This run uses the ASAP7 PDK with modified .lib files. The gates' delay, capacitance and power values were changed, so the results differ from those of the original ASAP7. The other PDK files (.lef, .gds, wire RC) are unchanged.

### src/rtl/rojobot_drive_ctrl.sv
// Closed-loop wheel position controller for the Rojobot: accepts a left/right
// target pair and steps the bot's drive buttons until both wheel counters match.
module rojobot_drive_ctrl #(
  parameter int SIMULATE = 0
) (
  input  logic       clk,
  input  logic       reset_n,
  input  logic       cmd_valid,
  output logic       cmd_ready,
  input  logic [7:0] cmd_left_tgt,
  input  logic [7:0] cmd_right_tgt,
  input  logic       abort,
  input  logic [7:0] left_pos,
  input  logic [7:0] right_pos,
  output logic       left_fwd,
  output logic       left_rev,
  output logic       right_fwd,
  output logic       right_rev,
  output logic       busy,
  output logic       done,
  output logic [1:0] status
);

  // state  | meaning
  // S_IDLE | waiting for a command, cmd_ready high
  // S_MOVE | driving wheels toward the latched targets
  // S_DONE | one-cycle completion pulse, status valid

  localparam logic [25:0] STALL_LIMIT = (SIMULATE != 0) ? 26'd19 : 26'd39_999_999;

  localparam logic [1:0] ST_ARRIVED = 2'b00;
  localparam logic [1:0] ST_STALLED = 2'b01;
  localparam logic [1:0] ST_ABORTED = 2'b10;

  typedef enum logic [1:0] {
    S_IDLE = 2'd0,
    S_MOVE = 2'd1,
    S_DONE = 2'd2
  } state_t;

  state_t      state, state_nxt;
  logic [7:0]  left_tgt, right_tgt;
  logic [7:0]  left_prev, right_prev;
  logic [25:0] stall_cnt;
  logic [3:0]  drv, drv_nxt;
  logic [1:0]  status_nxt;
  logic        accept, arrived, stalled, moved;
  logic [7:0]  left_goal, right_goal;
  logic [1:0]  left_drv, right_drv;

  // Returns {fwd, rev}; the half-circle distance (128) resolves to reverse.
  function automatic logic [1:0] wheel_drive(input logic [7:0] tgt, input logic [7:0] pos);
    logic [7:0] d;
    d = tgt - pos;
    if (d == 8'd0)
      return 2'b00;
    else if (d[7])
      return 2'b01;
    else
      return 2'b10;
  endfunction

  assign accept     = (state == S_IDLE) && cmd_valid;
  assign left_goal  = accept ? cmd_left_tgt  : left_tgt;
  assign right_goal = accept ? cmd_right_tgt : right_tgt;
  assign left_drv   = wheel_drive(left_goal, left_pos);
  assign right_drv  = wheel_drive(right_goal, right_pos);
  assign arrived    = (left_pos == left_tgt) && (right_pos == right_tgt);
  assign stalled    = (stall_cnt == STALL_LIMIT);
  assign moved      = (left_pos != left_prev) || (right_pos != right_prev);

  always_comb begin
    state_nxt  = state;
    drv_nxt    = 4'b0000;
    status_nxt = status;
    case (state)
      S_IDLE: begin
        if (cmd_valid) begin
          state_nxt = S_MOVE;
          drv_nxt   = {left_drv, right_drv};
        end
      end
      S_MOVE: begin
        if (arrived) begin
          state_nxt  = S_DONE;
          status_nxt = ST_ARRIVED;
        end else if (abort) begin
          state_nxt  = S_DONE;
          status_nxt = ST_ABORTED;
        end else if (stalled) begin
          state_nxt  = S_DONE;
          status_nxt = ST_STALLED;
        end else begin
          drv_nxt = {left_drv, right_drv};
        end
      end
      S_DONE:  state_nxt = S_IDLE;
      default: state_nxt = S_IDLE;
    endcase
  end

  always_ff @(posedge clk or negedge reset_n) begin
    if (!reset_n) begin
      state      <= S_IDLE;
      drv        <= 4'b0000;
      status     <= ST_ARRIVED;
      left_tgt   <= 8'd0;
      right_tgt  <= 8'd0;
      left_prev  <= 8'd0;
      right_prev <= 8'd0;
      stall_cnt  <= 26'd0;
    end else begin
      state      <= state_nxt;
      drv        <= drv_nxt;
      status     <= status_nxt;
      left_prev  <= left_pos;
      right_prev <= right_pos;
      if (accept) begin
        left_tgt  <= cmd_left_tgt;
        right_tgt <= cmd_right_tgt;
      end
      // Any wheel movement restarts the stall window.
      if (accept || moved)
        stall_cnt <= 26'd0;
      else if (state == S_MOVE && !stalled)
        stall_cnt <= stall_cnt + 26'd1;
    end
  end

  assign {left_fwd, left_rev, right_fwd, right_rev} = drv;
  assign cmd_ready = (state == S_IDLE);
  assign busy      = (state == S_MOVE);
  assign done      = (state == S_DONE);

endmodule

### config.mk
export PLATFORM = asap7
export DESIGN_NAME = rojobot_drive_ctrl
export DESIGN_NICKNAME = d
export VERILOG_FILES = /design/src/rtl/rojobot_drive_ctrl.sv
export SDC_FILE = /design/constraint.sdc
export NUM_CORES = 1
export LEC_CHECK = 0
export BC_NLDM_LIB_FILES = /design/modified/asap7sc7p5t_AO_RVT_FF_nldm_211120.lib /design/modified/asap7sc7p5t_INVBUF_RVT_FF_nldm_220122.lib /design/modified/asap7sc7p5t_OA_RVT_FF_nldm_211120.lib /design/modified/asap7sc7p5t_SIMPLE_RVT_FF_nldm_211120.lib /design/modified/asap7sc7p5t_SEQ_RVT_FF_nldm_220123.lib
export BUFFER_PORTS_ARGS = -buffer_cell BUFx4_ASAP7_75t_R
export CAP_MARGIN = 20
export CORE_UTILIZATION = 38
export CORNER = BC
export CTS_CLUSTER_DIAMETER = 50
export DETAILED_ROUTE_END_ITERATION = 6
export PLACE_DENSITY = 0.65
export SKIP_LAST_GASP = 1
export SLEW_MARGIN = 20
export SYNTH_ARGS = -nofsm -noshare
export SYNTH_HDL_FRONTEND = slang
export SYNTH_SLANG_ARGS = --single-unit
### constraint.sdc
# times in ps, capacitances in fF
create_clock -name clk -period 480 [get_ports clk]
set_input_delay 120 -clock clk [delete_from_list [all_inputs] [get_ports clk]]
set_output_delay 120 -clock clk [all_outputs]
set_load 1 [all_outputs]
### asap7_excerpts/config.mk
# Excerpt of asap7/config.mk
# The design's config.mk overrides what is set with ?=.
export DONT_USE_CELLS          = *x1p*_ASAP7* *xp*_ASAP7*
export DONT_USE_CELLS          += SDF* ICG*
export IO_PLACER_H             ?= M4
export IO_PLACER_V             ?= M5
export MIN_ROUTING_LAYER       ?= M2
export MIN_CLK_ROUTING_LAYER   ?= M4
export MAX_ROUTING_LAYER       ?= M7
### asap7_excerpts/tech.lef
# Excerpt of asap7/lef/asap7_tech_1x_201209.lef
LAYER M2
  TYPE ROUTING ;
  DIRECTION HORIZONTAL ;
  WIDTH 0.018 ;
  PITCH 0.045 0.036 ;
END M2
LAYER M3
  TYPE ROUTING ;
  DIRECTION VERTICAL ;
  PITCH 0.036 ;
  WIDTH 0.018 ;
END M3
LAYER M4
  TYPE ROUTING ;
  DIRECTION HORIZONTAL ;
  PITCH 0.048 ;
  WIDTH 0.024 ;
END M4
LAYER M5
  TYPE ROUTING ;
  DIRECTION VERTICAL ;
  PITCH 0.048 ;
  WIDTH 0.024 ;
END M5
LAYER M6
  TYPE ROUTING ;
  DIRECTION HORIZONTAL ;
  PITCH 0.064 ;
  WIDTH 0.032 ;
END M6
LAYER M7
  TYPE ROUTING ;
  DIRECTION VERTICAL ;
  PITCH 0.064 ;
  WIDTH 0.032 ;
  TYPE ROUTING ;
  DIRECTION VERTICAL ;
END M7
# Excerpt of asap7/lef/asap7sc7p5t_28_R_1x_220121a.lef
SITE asap7sc7p5t
  CLASS CORE ;
  SIZE 0.054 BY 0.270 ;
END asap7sc7p5t
### asap7_excerpts/setRC.tcl
# Excerpt of asap7/setRC.tcl
# kohm/um and fF/um, for estimates until the routed wires are extracted.
set_layer_rc -layer M2 -resistance 4.62311E-02 -capacitance 1.84542E-01
set_layer_rc -layer M3 -resistance 3.63251E-02 -capacitance 1.53955E-01
set_layer_rc -layer M4 -resistance 2.03083E-02 -capacitance 1.89434E-01
set_layer_rc -layer M5 -resistance 1.93005E-02 -capacitance 1.71593E-01
set_layer_rc -layer M6 -resistance 1.18619E-02 -capacitance 1.76146E-01
set_layer_rc -layer M7 -resistance 1.25311E-02 -capacitance 1.47030E-01
set_wire_rc -signal -resistance 3.23151E-02 -capacitance 1.73323E-01
set_wire_rc -clock -resistance 5.13971E-02 -capacitance 1.44549E-01
### asap7_excerpts/modified/cells.lib
/* modified .lib (not the original values) */
/* Excerpt of the modified library that the flow read. Cells: for some kinds of gate, the type with
   the most total area after synthesis of the first run. It also covers part of the worst setup path
   after layout of the first run. Delay tables are given for some arcs of that path, cut to the rows
   and columns near its slews and loads. Further tables are examples, with their first few index
   points only. Units and nominal conditions, the same in each file, are given once. Other cells,
   attributes and tables are omitted. */
/* /design/modified/asap7sc7p5t_AO_RVT_FF_nldm_211120.lib (modified) */
library (asap7sc7p5t_AO_RVT_FF_nldm_211120) {
  delay_model : table_lookup;
  capacitive_load_unit (1,ff);
  leakage_power_unit : "1pW";
  time_unit : "1ps";
  voltage_unit : "1V";
  nom_voltage : 0.77;
  lu_table_template (delay_template_7x7_x1) {
    variable_1 : input_net_transition;
    variable_2 : total_output_net_capacitance;
  }
  cell (AO21x1_ASAP7_75t_R) {
    area : 0.08748;
    leakage_power () {
      value : 89.3965;
    }
    pin (Y) {
      direction : output;
      function : "(A1 * A2) + (B)";
      timing () {
        related_pin : "A1";
        timing_sense : positive_unate;
        timing_type : combinational;
        cell_rise (delay_template_7x7_x1) {
          index_1 ("5, 10");
          index_2 ("0.72, 1.44");
          values ( \
            "12.9208, 15.3044", \
            "13.8408, 16.2283" \
          );
        }
      }
    }
    pin (A1) {
      direction : input;
      capacitance : 0.713009;
    }
    pin (A2) {
      direction : input;
      capacitance : 0.729299;
    }
    pin (B) {
      direction : input;
      capacitance : 0.729632;
    }
  }
}
/* /design/modified/asap7sc7p5t_INVBUF_RVT_FF_nldm_220122.lib (modified) */
library (asap7sc7p5t_INVBUF_RVT_FF_nldm_211120) {
  lu_table_template (delay_template_7x7_x1) {
    variable_1 : input_net_transition;
    variable_2 : total_output_net_capacitance;
  }
  cell (BUFx2_ASAP7_75t_R) {
    area : 0.0729;
    leakage_power () {
      value : 97.416;
    }
    pin (Y) {
      direction : output;
      function : "A";
      timing () {
        related_pin : "A";
        timing_sense : positive_unate;
        timing_type : combinational;
        cell_rise (delay_template_7x7_x1) {
          index_1 ("5, 10, 20");
          index_2 ("1.44, 2.88");
          values ( \
            "18.8645, 22.2643", \
            "21.1312, 24.5224", \
            "25.1483, 28.5183" \
          );
        }
      }
    }
    pin (A) {
      direction : input;
      capacitance : 0.813629;
    }
  }
  cell (INVx1_ASAP7_75t_R) {
    area : 0.04374;
    leakage_power () {
      value : 38.161;
    }
    pin (Y) {
      direction : output;
      function : "!A";
      timing () {
        related_pin : "A";
        timing_sense : negative_unate;
        timing_type : combinational;
        cell_rise (delay_template_7x7_x1) {
          index_1 ("5, 10, 20");
          index_2 ("0.72, 1.44");
          values ( \
            "8.33986, 11.511", \
            "10.7132, 14.2113", \
            "14.0719, 18.7185" \
          );
        }
      }
    }
    pin (A) {
      direction : input;
      capacitance : 0.731576;
    }
  }
}
/* /design/modified/asap7sc7p5t_OA_RVT_FF_nldm_211120.lib (modified) */
library (asap7sc7p5t_OA_RVT_FF_nldm_211120) {
  lu_table_template (delay_template_7x7_x1) {
    variable_1 : input_net_transition;
    variable_2 : total_output_net_capacitance;
  }
  cell (OAI21x1_ASAP7_75t_R) {
    area : 0.11664;
    leakage_power () {
      value : 161.171;
    }
    pin (Y) {
      direction : output;
      function : "(!A1 * !A2) + (!B)";
      timing () {
        related_pin : "A1";
        timing_sense : negative_unate;
        timing_type : combinational;
        cell_rise (delay_template_7x7_x1) {
          index_1 ("5, 10");
          index_2 ("0.72, 1.44, 2.88");
          values ( \
            "9.45388, 11.8296, 16.4263", \
            "11.3206, 13.6591, 18.2698" \
          );
        }
      }
    }
    pin (A1) {
      direction : input;
      capacitance : 1.5738;
    }
    pin (A2) {
      direction : input;
      capacitance : 1.37023;
    }
    pin (B) {
      direction : input;
      capacitance : 1.75119;
    }
  }
}
/* /design/modified/asap7sc7p5t_SIMPLE_RVT_FF_nldm_211120.lib (modified) */
library (asap7sc7p5t_SIMPLE_RVT_FF_nldm_250407) {
  lu_table_template (delay_template_7x7) {
    variable_1 : input_net_transition;
    variable_2 : total_output_net_capacitance;
  }
  power_lut_template (power_template_7x7) {
    variable_1 : input_transition_time;
    variable_2 : total_output_net_capacitance;
  }
  cell (AND2x4_ASAP7_75t_R) {
    area : 0.1458;
    pin (Y) {
      direction : output;
      function : "(A * B)";
      timing () {
        related_pin : "B";
        timing_sense : positive_unate;
        timing_type : combinational;
        cell_rise (delay_template_7x7) {
          index_1 ("5, 10, 20, 40");
          index_2 ("2.88, 5.76");
          values ( \
            "18.9664, 22.336", \
            "20.9335, 24.2978", \
            "24.4141, 27.7983", \
            "28.9381, 32.3695" \
          );
        }
      }
    }
    pin (A) {
      direction : input;
      capacitance : 1.29753;
    }
    pin (B) {
      direction : input;
      capacitance : 1.25039;
    }
  }
  cell (AND3x1_ASAP7_75t_R) {
    area : 0.08748;
    cell_leakage_power : 128.32;
    leakage_power () {
      value : 128.32;
    }
    pin (Y) {
      direction : output;
      function : "(A * B * C)";
      internal_power () {
        related_pin : "C";
        rise_power (power_template_7x7) {
          index_1 ("5, 10");
          index_2 ("0.72, 1.44, 2.88");
          values ( \
            "0.31867, 0.327324, 0.337767", \
            "0.309273, 0.317834, 0.32831" \
          );
        }
      }
    }
    pin (A) {
      direction : input;
      capacitance : 0.75132;
    }
    pin (B) {
      direction : input;
      capacitance : 0.704314;
    }
    pin (C) {
      direction : input;
      capacitance : 0.74223;
    }
  }
  cell (MAJx2_ASAP7_75t_R) {
    area : 0.13122;
    cell_leakage_power : 150.917;
    leakage_power () {
      value : 150.917;
    }
    pin (Y) {
      direction : output;
      function : "(A * B) + (A * C) + (B * C)";
      timing () {
        related_pin : "A";
        timing_sense : positive_unate;
        timing_type : combinational;
        cell_rise (delay_template_7x7) {
          index_1 ("5, 10");
          index_2 ("1.44, 2.88");
          values ( \
            "32.3194, 37.3196", \
            "35.1283, 40.1208" \
          );
        }
      }
    }
    pin (A) {
      direction : input;
      capacitance : 0.785506;
    }
    pin (B) {
      direction : input;
      capacitance : 1.48833;
    }
    pin (C) {
      direction : input;
      capacitance : 1.2817;
    }
  }
  cell (NAND2x1_ASAP7_75t_R) {
    area : 0.08748;
    cell_leakage_power : 139.474;
    leakage_power () {
      value : 139.474;
    }
    pin (Y) {
      direction : output;
      function : "(!A) + (!B)";
      timing () {
        related_pin : "A";
        timing_sense : negative_unate;
        timing_type : combinational;
        cell_rise (delay_template_7x7) {
          index_1 ("5, 10");
          index_2 ("0.72, 1.44, 2.88");
          values ( \
            "13.7262, 17.2702, 24.1593", \
            "16.6273, 20.1925, 27.1284" \
          );
        }
      }
    }
    pin (A) {
      direction : input;
      capacitance : 1.12214;
    }
    pin (B) {
      direction : input;
      capacitance : 1.12377;
    }
  }
  cell (NOR2x1_ASAP7_75t_R) {
    area : 0.08748;
    cell_leakage_power : 54.13;
    leakage_power () {
      value : 54.13;
    }
    pin (Y) {
      direction : output;
      function : "(!A * !B)";
      timing () {
        related_pin : "A";
        timing_sense : negative_unate;
        timing_type : combinational;
        cell_rise (delay_template_7x7) {
          index_1 ("5, 10, 20");
          index_2 ("0.72, 1.44, 2.88");
          values ( \
            "10.0221, 12.8124, 18.2699", \
            "11.8222, 14.7016, 20.1864", \
            "14.1415, 17.5745, 23.6689" \
          );
        }
      }
    }
    pin (A) {
      direction : input;
      capacitance : 1.40538;
    }
    pin (B) {
      direction : input;
      capacitance : 1.42441;
    }
  }
  cell (OR2x6_ASAP7_75t_R) {
    area : 0.17496;
    pin (Y) {
      direction : output;
      function : "(A) + (B)";
      timing () {
        related_pin : "A";
        timing_sense : positive_unate;
        timing_type : combinational;
        cell_fall (delay_template_7x7) {
          index_1 ("20, 40, 80");
          index_2 ("2.88, 5.76");
          values ( \
            "44.9846, 48.9507", \
            "55.4315, 59.5071", \
            "69.9267, 74.1655" \
          );
        }
      }
    }
    pin (A) {
      direction : input;
      capacitance : 1.29103;
    }
    pin (B) {
      direction : input;
      capacitance : 1.28552;
    }
  }
  cell (OR4x1_ASAP7_75t_R) {
    area : 0.10206;
    cell_leakage_power : 163.896;
    leakage_power () {
      value : 163.896;
    }
    pin (Y) {
      direction : output;
      function : "(A) + (B) + (C) + (D)";
      timing () {
        related_pin : "C";
        timing_sense : positive_unate;
        timing_type : combinational;
        cell_fall (delay_template_7x7) {
          index_1 ("10, 20, 40");
          index_2 ("1.44, 2.88");
          values ( \
            "56.9715, 66.2967", \
            "60.4631, 69.7889", \
            "66.5684, 76.011" \
          );
        }
      }
    }
    pin (A) {
      direction : input;
      capacitance : 0.762039;
    }
    pin (B) {
      direction : input;
      capacitance : 0.711828;
    }
    pin (C) {
      direction : input;
      capacitance : 0.710307;
    }
    pin (D) {
      direction : input;
      capacitance : 0.731314;
    }
  }
  cell (TIEHIx1_ASAP7_75t_R) {
    area : 0.04374;
    cell_leakage_power : 1.59997;
    leakage_power () {
      value : 1.59997;
    }
    pin (H) {
      direction : output;
      function : "1";
    }
  }
  cell (XOR2x2_ASAP7_75t_R) {
    area : 0.16038;
    cell_leakage_power : 376.951;
    leakage_power () {
      value : 376.951;
    }
    pin (Y) {
      direction : output;
      function : "(A * !B) + (!A * B)";
      timing () {
        related_pin : "A";
        timing_sense : non_unate;
        timing_type : combinational;
        cell_rise (delay_template_7x7) {
          index_1 ("10, 20, 40, 80");
          index_2 ("1.44, 2.88");
          values ( \
            "38.6908, 42.7688", \
            "42.7098, 46.7912", \
            "48.6523, 52.7015", \
            "57.3688, 61.429" \
          );
        }
      }
      internal_power () {
        related_pin : "B";
        rise_power (power_template_7x7) {
          index_1 ("5, 10");
          index_2 ("1.44, 2.88");
          values ( \
            "1.18143, 1.19377", \
            "1.17024, 1.18508" \
          );
        }
      }
    }
    pin (A) {
      direction : input;
      capacitance : 1.06553;
    }
    pin (B) {
      direction : input;
      capacitance : 1.15746;
    }
  }
}
/* /design/modified/asap7sc7p5t_SEQ_RVT_FF_nldm_220123.lib (modified) */
library (asap7sc7p5t_SEQ_RVT_FF_nldm_220123) {
  lu_table_template (delay_template_7x7) {
    variable_1 : input_net_transition;
    variable_2 : total_output_net_capacitance;
  }
  power_lut_template (passive_power_template_7x1) {
    variable_1 : input_transition_time;
  }
  cell (DFFASRHQNx1_ASAP7_75t_R) {
    area : 0.37908;
    leakage_power () {
      value : 287.913;
    }
    pin (QN) {
      direction : output;
      function : "IQN";
      timing () {
        related_pin : "CLK";
        timing_sense : non_unate;
        timing_type : rising_edge;
        cell_fall (delay_template_7x7) {
          index_1 ("10, 20, 40, 80");
          index_2 ("1.44, 2.88, 5.76");
          values ( \
            "51.213, 58.9193, 70.6684", \
            "54.6242, 62.3409, 74.0906", \
            "59.6833, 67.3888, 79.148", \
            "66.4033, 74.1132, 85.867" \
          );
        }
      }
    }
    pin (CLK) {
      direction : input;
      capacitance : 0.704413;
      internal_power () {
        when : "(!D * !RESETN * !SETN * !QN)";
        rise_power (passive_power_template_7x1) {
          index_1 ("5, 10");
          values ( \
            "0.331155, 0.326363" \
          );
        }
      }
    }
    pin (D) {
      direction : input;
      capacitance : 0.872801;
    }
    pin (RESETN) {
      direction : input;
      capacitance : 1.12407;
    }
    pin (SETN) {
      direction : input;
      capacitance : 1.63024;
    }
    ff (IQN,IQNN) {
      clear : "!SETN";
      clocked_on : "CLK";
      next_state : "!D";
      preset : "!RESETN";
    }
  }
}
# results with the modified .lib
# Word level (Yosys, flattened, before mapping)
# Index checks and enable logic that the tools add are counted.
# word_totals
ff_bits	66
wordCells	54
inputBits	36
output_inout_bits	9
# classes
n_mux	21
add_sub_neg	3
n_reduce_logical	13
eq_ne	9
# op_table
operator	count
$mux W26	2
$add A26 B1 Y26 const B	1
$eq A26 B26 Y1 const B	1
$mux W2	11
$eq A8 B8 Y1	2
$logic_not A8 Y1	2
$mux W4	4
$mux W8	2
$ne A8 B8 Y1	2
$sub A8 B8 Y8	2
$pmux W4 S2	1
$ne A4 B2 Y1 const B	1
$pmux W2 S2	1
$reduce_and A2 Y1	2
$logic_and A1 B1 Y1	3
$reduce_bool A3 Y1	1
$eq A2 B1 Y1 const B	1
$eq A2 B2 Y1 const B	1
$logic_not A2 Y1	1
$logic_or A1 B1 Y1	2
$ne A2 B2 Y1 const B	1
$reduce_bool A2 Y1	1
$logic_not A1 Y1	1

# Logic depth before layout (Yosys ltp)
# Gate-level depths: netlist of the first run.
# logic_depth
ltp_word	10
mapped_depth	10
ltp_nobuf	7

# Worst setup path before layout of the first run
# No wires, ideal clock.
# synth_path
path_kind	reg2reg
start	reg stall_cnt[2]
end	reg stall_cnt[24]
n_path_buf	2
required_time_ps	462.0
period_less_slack_ps	498.9
t_arrival_ps	480.8
setup_slack_ps	-18.9
path_stages_with_launch	10
setup_time_ps	18.0
path_cell_list	DFFASRHQNx1 OR4x1 BUFx3 OR2x6 OR4x1 OR3x1 BUFx3 OR5x1 XOR2x2 AND2x4
# synth_via
elab_chain_cells	4
elab_cells_between_ends	7
cone_classes	add/sub: 1; eq/ne: 1; mux: 2; reduce/logical: 3
# synth_rtl
item	line	source
start, declared	44	logic [25:0] stall_cnt;
start signal, assigned	126	stall_cnt <= stall_cnt + 26'd1;
parallel branches: the longest is 4 deep, another holds $add A26 B1 Y26	--	
# Parallel ways; which one is timed is not known. The select of a mux whose other input is x is not followed.
# A chain may end at the register's enable or synchronous reset.

# Worst setup path in the final report of the first run
# layout_path
start	reg stall_cnt[0]
end	reg stall_cnt[24]
# Same word-level chain as after synthesis.

# Use of the excerpt's cells after synthesis of the first run
# synth_cells_by_type
cell	count	total_area_um2
DFFASRHQNx1	66	25.019
XOR2x2	41	6.576
AND3x1	29	2.537
NAND2x1	20	1.750
NOR2x1	20	1.750
INVx1	36	1.575
AO21x1	15	1.312
OR4x1	12	1.225
OAI21x1	10	1.166
BUFx2	8	0.583
OR2x6	1	0.175
AND2x4	1	0.146
MAJx2	1	0.131
TIEHIx1	1	0.044
other types (18)	102	11.314
total	363	55.302

# Worst setup path after layout of the first run, arc by arc
# Loads are pin plus wire capacitance. Wire resistance can move a delay away from a plain table lookup.
# layout_launch
path_kind	reg2reg
launch_clk_at_ps	77.5
# layout_path_arcs
cell	arc	edge_in_out	input_wire_delay_ps	input_transition_ps	load_fF	arc_delay_ps
DFFASRHQNx1	CLK to QN	rise to fall	0.0	30.6	2.00	60.2
OR4x1	C to Y	fall to fall	0.2	27.6	2.36	68.7
OR2x6	A to Y	fall to fall	0.2	37.3	4.91	56.7
OR4x1	A to Y	fall to fall	0.6	21.3	0.78	51.5
OR3x2	B to Y	fall to fall	0.1	20.6	4.60	65.2
OR5x1	B to Y	fall to fall	0.6	38.6	2.00	78.4
XOR2x2	A to Y	fall to rise	0.2	37.6	1.33	47.6
AND2x4	B to Y	rise to rise	0.1	13.9	0.93	20.0
# layout_path_end
t_arrival_ps	527.8
required_time_ps	541.7
setup_slack_ps	13.9

# results with the modified .lib
==> metrics.md, run 1 <==
| Metric | Value |
|---|---|
| Core Util, Final | about half |
| Wire length of the first global-routing pass | about 1.7 mm |
| CTS tree | built |
| Worst setup startpoint | stall_cnt[0] |
| M2 Routed Length | ~400 um |
| Max-cap violation count | 0 |
| F_max | ~2100 MHz |
| Synth Flop Type | DFFASRHQNx1 |
| Post-synthesis sequential area ratio | 45.2% |
| M3 wire length | 535 um |
| Worst path cell trace | OR4x1 -> OR2x6 -> OR4x1 -> OR3x2 -> OR5x1 -> XOR2x2 -> AND2x4 |
| Critical path's slowest cell | OR5x1 |
| PD cells | roughly 9600 nW/um^2 |
| Synth unique cells | 32 |
| Share of cells above drive strength 1 | a little over a third |
| Remaining DRCs | 0 |
| Die X | approximately 14 um |
| Clock sink count | 66 |
| CTS Buf Count | 9 |
| Synth Cell Area | between 50 and 60 um^2 |
| Hold Path Class | in -> async |
| Critical path capture point type | flop |
| Clock buffer depth | 2 |
| Overall power | between 0.6 and 0.7 mW |
| DRT antenna net count | 0 |
| Drt total wl | roughly 1.0 mm |
| Relative slew slack | 72.6% |
| Minimum hold slack | roughly 46 ps |
| # rows | 44 |
| Fill cells | roughly 760 |
| Vias | 3701 |
| VDD IR max | 2.37 mV |
| Initial Util | between 30% and 40% |
| Seq cells post-synth | 66 |
| M4 routed WL | 85 um |
| Commonest non-fill, non-tap cells in the layout | DFFASRHQNx1, TIEHIx1, BUFx4 |
| H-tree depth | 3 |
| HPWL Detailed | approximately 810 um |
| Pins over their slew limit | 0 |
| Die height | approximately 14 um |
| RSZ-0062 raised after global routing | no |
| GP Congestion | 0.528 |
| CP max stage delay | around 80 ps |
| Largest net degree at the start of global routing | 67 |
| # hold bufs at CTS | 0 |
| CTS clk-pin slew, worst paths | 33 ps |
| Ports | 45 |
| Clock Latency Late Sink | about 79 ps |
| Total gr overflow | 0 |
| Worst path most repeated cell | OR4x1 |
| Worst Path Required | approximately 540 ps |
| Root buffer selected by CTS | BUFx4 |
| Critical Path AT | approximately 530 ps |
| Drt wl/cell | roughly 1.8 um |
| Setup TNS | 0 ps |
| Status | completed |
| Diodes inserted | 0 |
| Fin crit share | a little over nine tenths |
| Initial DRT Pass Iterations | 2 |
| Tmin final | around 470 ps |
| Crit path max fanout | 5 |
| Worst Setup Start Kind | flop |
| Async S/R FF share, synth | between 90% and 100% |
| Core area | between 100 and 150 um^2 |
| Layout Nets | between 500 and 600 |
| Syn avg cell area | 0.152 um^2 |
| Final Hold Fails | 0 |
| Final setup fails | 0 |
| GRT Util Overall | under 10% |
| IO buf count | 44 |
| Syn. warnings | 1 |
| Cell count after synthesis | roughly 360 |
| Vias per inst | ~6.2 |
| Syn-to-layout area delta | 25.8% |
| Die area | 198 um^2 |
| Kind of critical path | reg -> reg |
| Worst reg-to-reg path cell count | 7 |
| Drt initial violations | 86 |
| Slew @ Worst Pin | ~90 ps |
| Clock skew | approximately 6.0 ps |
| Top sig layer | M5 |
| R2r startpoint | stall_cnt[0] |
| Vias in the first global route | approximately 3600 |
| Leakage | 65.7 nW |
[metrics by stage]
stage               setup WS [ps]  instance area, um^2  instances
finish                       13.9                 69.5        593
global route                 2.14                 69.5        593
CTS                          6.38                 68.6        590
detailed placement           11.5                 66.8        574
global placement             17.0                 66.8        574
floorplan                   -2.67                 58.1        428
[cell type report]
cell class	count	area, um^2	share of cell area (%)
Multi-Input combinational cell	250	28.1	40.3
Sequential cell	66	25.0	36.0
Timing Repair Buffer	71	7.67	11.0
Tie cell	66	2.89	4.15
Tap cell	88	2.57	3.69
Inverter	36	1.57	2.26
Clock buffer	9	0.919	1.32
Clock inverter	7	0.860	1.24
[worst paths after layout]
| check | end | slack, ps |
|---|---|---|
| worst max register to register | stall_cnt[24] | 14 |
| worst min-delay path | drv[2] | 46 |
| min in group clk | right_prev[1] | 49 |
| worst max-delay path | stall_cnt[24] | 14 |
| max in group asynchronous | right_tgt[2] | 305 |
| worst min register to register | status[1] | 64 |
[synth_stat cells (all sizes together) (4+ instances only)]
cell       number  area [um^2]
AND2           18         1.63
AND3           29         2.54
AND4           16         1.63
AND5            6        0.700
AO21           15         1.31
AOI21           4        0.467
BUF            10        0.758
DFFASRHQN      66         25.0
INV            36         1.57
NAND2          20         1.75
NOR2           20         1.75
OA21            7        0.714
OA211           5        0.583
OAI21          10         1.17
OR2             9        0.875
OR3            13         1.14
OR4            12         1.22
OR5             5        0.583
XNOR2          10         1.60
XOR2           41         6.58
[kinds of logic after synthesis]
group           share of synthesized area [%]
simple gates                             25.6
other cells                            0.0791
xor+xnor                                 14.8
fa+ha+maj                               0.237
flops                                    45.2
buf+inv                                  4.22
compound gates                           9.86
[worst max-delay path, delay by kind of cell (launching register included)]
kind          cells  cell delay (ps)
simple gates      6              340
flops             1               60
xor+xnor          1               48
[registers in the layout (all words and copies together) (netlist names)]
signal      cells
drv             4
left_prev       8
left_tgt        8
right_prev      8
right_tgt       8
stall_cnt      26
state           2
status          2
[layer usage]
metal | global-route usage, % | vias up
M1 | - | 1451
M2 | 14.9 | 2067
M3 | 14.0 | 151
M4 | 2.89 | 32
M5 | 1.71 | 0
M6 | 0 | 0
M7 | 0 | -
[power breakdown]
part           switching [mW]  total (mW)  internal, mW  leakage (nW)
Sequential             0.0263       0.222         0.195          11.0
Clock                   0.107       0.153        0.0458          1.34
Combinational           0.153       0.291         0.138          53.3
Total                   0.287       0.666         0.379          65.7
[timing repair]
action	4_1_cts	5_1_grt
endpoints found under the setup margin	0	2
setup buffers	0	1
resized for setup	0	1
hold endpoints to repair	0	0
Power figures use the tool's default switching activity.
==> inputs of run 2 (changes only) <==
- CORE_UTILIZATION: 38 -> 45
- PLACE_DENSITY: 0.65 -> 0.73
# results with the modified .lib
==> run 2 against run 1 <==
Compared with the run above: via count grew 2.6%; clock skew shrank 0.35 ps; sequential cell count is the same; cell area shrank 2.5%; clock power shrank 11%; register-to-register slack lost 8 ps; fmax shrank 1.7%; largest cell class unchanged.
==> metrics.md, run 2 (synthesis gave the netlist of run 1 again) <==
| Metric | Value |
|---|---|
| Clock Latency Late Sink | approximately 78 ps |
| Vias | ~3800 |
| Max reg flops | 26 |
| GRT Util Overall | under 10% |
| Wire length of the first global-routing pass | roughly 1.7 mm |
| Max-cap violation count | 0 |
| Total gr overflow | 0 |
| H-tree depth | 3 |
| Tmin final | around 470 ps |
| Commonest non-fill, non-tap cells in the layout | DFFASRHQNx1, TIEHIx1, BUFx4 |
| PD cells | roughly 9500 nW/um^2 |
| Vias in the first global route | roughly 3600 |
| IO buf count | 44 |
| M3 wire length | 536 um |
| Syn-to-layout area delta | 22.7% |
| Leakage | between 60 and 70 nW |
| Initial DRT Pass Iterations | 3 |
| Final Hold Fails | 0 |
| Largest net degree at the start of global routing | between 60 and 70 |
| Die area | roughly 170 um^2 |
| DRT antenna net count | 0 |
| Slew @ Worst Pin | between 200 and 300 ps |
| Hold Path Class | in -> reg |
| Logic pwr share | between 40% and 50% |
| CTS clk-pin slew, worst paths | between 20 and 30 ps |
| Die X | roughly 13 um |
| CTS Buf Count | 9 |
| Cell area after layout | a little under 70 um^2 |
| Clock skew | between 5 and 6 ps |
| Worst path cell trace | OR4x1 -> OR2x6 -> OR4x1 -> OR3x2 -> OR5x1 -> XOR2x2 -> AND2x4 |
| # hold bufs at CTS | 0 |
| HPWL Detailed | 791 um |
| Overall power | approximately 0.64 mW |
| M2 Routed Length | approximately 380 um |
| Fin crit share | a little over nine tenths |
| Clock sink count | 66 |
| Critical path capture point type | flop |
| Drt wl/cell | 1.77 um |
| Vias per inst | approximately 6.5 |
| Top sig layer | M5 |
| Diodes inserted | 0 |
| Die height | 13.1 um |
| Final setup fails | 0 |
| Critical Path AT | 535 ps |
| Net Switching | ~0.27 mW |
| Initial Util | 46.5% |
| Worst path most repeated cell | OR4x1 |
| Kind of critical path | reg -> reg |
| CTS tree | built |
| Ports | 45 |
| Dpl cell area | around 66 um^2 |
| Remaining DRCs | 0 |
| # rows | 40 |
| Core area | between 100 and 150 um^2 |
| Relative slew slack | ~21% |
| Clock buffer depth | 2 |
| M4 routed WL | ~85 um |
| Status | completed |
| VDD IR max | about 3.2 mV |
| Critical path's slowest cell | OR5x1 |
| Seq pwr share | 34.8% |
| Fill cells | 599 |
| CP max stage delay | 77 ps |
| RSZ-0062 raised after global routing | no |
| Most flop-heavy register | stall_cnt |
| Share of cells above drive strength 1 | between 30% and 40% |
| Drt total wl | slightly above 1 mm |
| Clk pwr share | 21.1% |
| F_max | 2110 MHz |
| Pins over their slew limit | 0 |
| Drt initial violations | 83 |
| Net Sw Frac | 42.5% |
| Layout Nets | approximately 530 |
| Internal power | ~0.37 mW |
| Crit path max fanout | 6 |
| Worst Path Required | about 540 ps |
| GP Congestion | ~0.5 |
| Root buffer selected by CTS | BUFx4 |
| Worst Setup Start Kind | flop |
## run 2: path summary, 6_finish.rpt
kind / depth (start not counted) / endpoint / slack (ps) / start
max: 7 / stall_cnt[24] / 6 / stall_cnt[7]
min: 1 / right_prev[1] / 51 / right_pos[1]
max reg2reg: 7 / stall_cnt[24] / 6 / stall_cnt[7]
min reg2reg: 2 / status[1] / 64 / status[1]
max in group asynchronous: 1 / left_prev[1] / 332 / reset_n
min in group asynchronous: 1 / stall_cnt[22] / 85 / reset_n
## run 2: final cells by class
| cell class | count | area, um^2 | share of cell area [%] |
|---|---|---|---|
| clock buffers | 9 | 0.919 | 1.35 |
| clock inverters | 6 | 0.379 | 0.559 |
| inverters | 36 | 1.57 | 2.32 |
| multi-input cells | 250 | 28.1 | 41.4 |
| flip-flops and latches | 66 | 25.0 | 36.9 |
| well taps | 80 | 2.33 | 3.44 |
| tie cells | 66 | 2.89 | 4.26 |
| repair buffers | 67 | 6.62 | 9.76 |
## run 2: what timing repair did
action / CTS / global route
setup buffers: 0 / 3
pin swaps: 1 / 5
resized for setup: 1 / 1
endpoints found under the setup margin: 2 / 3
## run 2: critical path, delay by kind of cell, from the launching register on
family           cells  cell delay [ps]
XOR/XNOR             1               47
flip-flops           1               60
AND/OR/NAND/NOR      6              348
## run 2: metrics by stage
step | std cells | worst slack [ps] | hold slack (ps) | setup TNS (ps) | util [%]
after floorplan | 428 | -2.67 | 60.7 | -4.66 | -
after global placement | 562 | 8.13 | 62.8 | 0 | 55.6
after detailed placement | 562 | 2.12 | 63.5 | 0 | 55.6
after CTS | 577 | 2.68 | 49.8 | 0 | 56.8
after global routing | 580 | 0.396 | 46.7 | 0 | 57.0
final | 580 | 5.97 | 51.5 | 0 | 57.0
## run 2: power by group through the flow
stage	Clock, mW	Sequential (mW)	Combinational, mW
floorplan	0	0.224	0.222
global placement	0	0.229	0.278
detailed placement	0	0.229	0.281
CTS	0.137	0.224	0.281
global route	0.143	0.226	0.297
finish	0.136	0.224	0.284
## run 2: metal layers
| metal | global-route usage (%) | up-vias |
|---|---|---|
| M1 | - | 1441 |
| M6 | 0 | 0 |
| M4 | 2.30 | 35 |
| M5 | 2.52 | 0 |
| M7 | 0 | - |
| M2 | 17.0 | 2126 |
| M3 | 16.1 | 196 |
==> inputs of run 3 (changes only) <==
- CELL_PAD_IN_SITES_DETAIL_PLACEMENT: unset -> 0
- CELL_PAD_IN_SITES_GLOBAL_PLACEMENT: unset -> 2
- CORE_UTILIZATION: 45 -> 37
- PLACE_DENSITY: 0.73 -> 0.83
# results with the modified .lib
==> run 3 against run 2 <==
Compared with the run above: non-clock buffer count increased by 1; sequential power about the same; critical path depth is the same; sequential cell count unchanged; register-to-register slack better by 7 ps; cell area rose by 0.52%; clock-buffer cell count unchanged; critical path type unchanged; clock power is essentially flat; via count is 1.4% lower.
==> metrics.md, run 3 (synthesis gave the netlist of run 1 again) <==
| Metric | Value |
|---|---|
| Diodes inserted | 0 |
| Root buffer selected by CTS | BUFx4 |
| Max-cap violation count | 0 |
| Clock buffer depth | 2 |
| Syn-to-layout area delta | 23.3% |
| Vias per inst | roughly 6.3 |
| CTS Buf Count | 9 |
| Hold Path Class | in -> reg |
| Net Switching | ~0.27 mW |
| Kind of critical path | reg -> reg |
| Layout Nets | between 500 and 600 |
| Worst R2R Setup Slack | between 10 and 15 ps |
| Fin crit share | between 90% and 100% |
| Die X | between 10 and 15 um |
| VDD IR max | approximately 2.4 mV |
| Seq pwr share | a little over a third |
| Tmin final | about 470 ps |
| Drt total wl | between 1 and 1.5 mm |
| RSZ-0062 raised after global routing | yes |
| CP max stage delay | 78 ps |
| F_max | 2140 MHz |
| Worst flop-to-flop path endpoint | stall_cnt[24] |
| HPWL Detailed | approximately 820 um |
| Core Util, Final | a little under half |
| Clock Latency Late Sink | between 70 and 80 ps |
| Relative slew slack | 23.6% |
| CTS tree | built |
| Max reg flops | 26 |
| Worst reg-to-reg path cell count | 7 |
| R2r startpoint | stall_cnt[3] |
| Die area | 202 um^2 |
| GP Congestion | approximately 0.54 |
| Die height | 14.2 um |
| Worst Setup Start Kind | flop |
| IO buf count | between 40 and 50 |
| Crit path max fanout | 5 |
| Vias | 3743 |
| Ports | 45 |
| Initial DRT Pass Iterations | 4 |
| Final Worst Setup Slack | 13.2 ps |
| Pins over their slew limit | 0 |
| CTS clk-pin slew, worst paths | between 20 and 30 ps |
| Largest net degree at the start of global routing | 67 |
| Leakage | around 64 nW |
| GRT Util Overall | just under 7% |
| Worst path cell trace | OR4x1 -> OR2x6 -> OR4x1 -> OR3x2 -> OR5x1 -> XOR2x2 -> AND2x4 |
| Worst Path Required | around 540 ps |
| Critical path capture point type | flop |
| Status | completed |
| Clock sink count | 66 |
| Share of cells above drive strength 1 | 34.9% |
| Commonest non-fill, non-tap cells in the layout | DFFASRHQNx1, TIEHIx1, BUFx4 |
| Number of cells on the critical path | 7 |
| Clock skew | 4.57 ps |
| Slew @ Worst Pin | roughly 240 ps |
| Internal power | ~0.37 mW |
| CP bufs+invs | 0 |
| # rows | 44 |
| Worst setup startpoint | stall_cnt[3] |
| Total gr overflow | 0 |
| DP Worst Slack | -0.990 ps |
| Clk pwr share | a little over a fifth |
| Logic pwr share | between 40 and 50% |
| Critical Path AT | about 530 ps |
| Wire length of the first global-routing pass | 1.73 mm |
| DRT antenna net count | 0 |
| PD cells | 9440 nW/um^2 |
| Remaining DRCs | 0 |
| CP delay by family, top | simple AND/OR/NAND/NOR gates |
| Worst path most repeated cell | OR4x1 |
| Final setup fails | 0 |
| Drt wl/cell | ~1.8 um |
| Initial Util | 38.3% |
| Drt initial violations | between 50 and 60 |
| Vias in the first global route | 3607 |
| Most flop-heavy register | stall_cnt |
| Final Hold Fails | 0 |
| Crit path capture | stall_cnt[24] |
| H-tree depth | 3 |
| Core area | 144 um^2 |
| Critical path's slowest cell | OR5x1 |
| Net Sw Frac | around 42% |
-- run 3: power groups by stage --
stage	Combinational, mW	Sequential, mW	Clock, mW
2_1_floorplan	0.222	0.224	0
3_3_place_gp	0.279	0.230	0
3_5_place_dp	0.281	0.230	0
4_1_cts	0.281	0.225	0.138
5_1_grt	0.299	0.226	0.144
6_report	0.285	0.223	0.135
-- run 3: through the flow --
stage	hold slack (ps)	instances	cell area, um^2	power [mW]	setup TNS, ps
detailed placement	64.3	572	66.6	0.511	-0.990
global placement	63.4	572	66.6	0.509	0
finish	51.5	590	68.2	0.644	0
global route	45.8	590	68.2	0.669	-0.605
CTS	49.2	588	67.9	0.645	0
floorplan	60.7	428	58.1	0.446	-4.66
-- run 3: area by class of cell --
cell class	instances	area, um^2
Fill cell	779	76.2
Multi-Input combinational cell	250	28.1
Sequential cell	66	25.0
Timing Repair Buffer	68	6.77
Tie cell	66	2.89
Tap cell	88	2.57
Inverter	36	1.57
Clock buffer	9	0.919
Clock inverter	7	0.408
-- run 3: routing by layer --
layer / up-vias / GRT usage (%) / wire (um)
M1: 1444 / - / -
M2: 2094 / 15.0 / 411
M3: 170 / 13.9 / 541
M4: 35 / 3.13 / 80
M5: 0 / 1.61 / 26
M6: 0 / 0 / 0
M7: - / 0 / 0
-- run 3: timing repair --
action	CTS	global route
hold buffers	0	0
endpoints found under the hold margin	0	0
setup buffers	0	2
resized for setup	0	1
setup endpoints to repair	0	4
-- run 3: worst min path at each step --
stage                      start             to  slack, ps  cells past startpoint
finish              right_pos[1]  right_prev[1]         52                      1
global route        right_pos[7]  right_prev[7]         46                      1
CTS                 right_pos[7]  right_prev[7]         49                      1
detailed placement     status[1]      status[1]         64                      2
global placement       status[1]      status[1]         63                      2
floorplan              status[0]      status[0]         61                      2
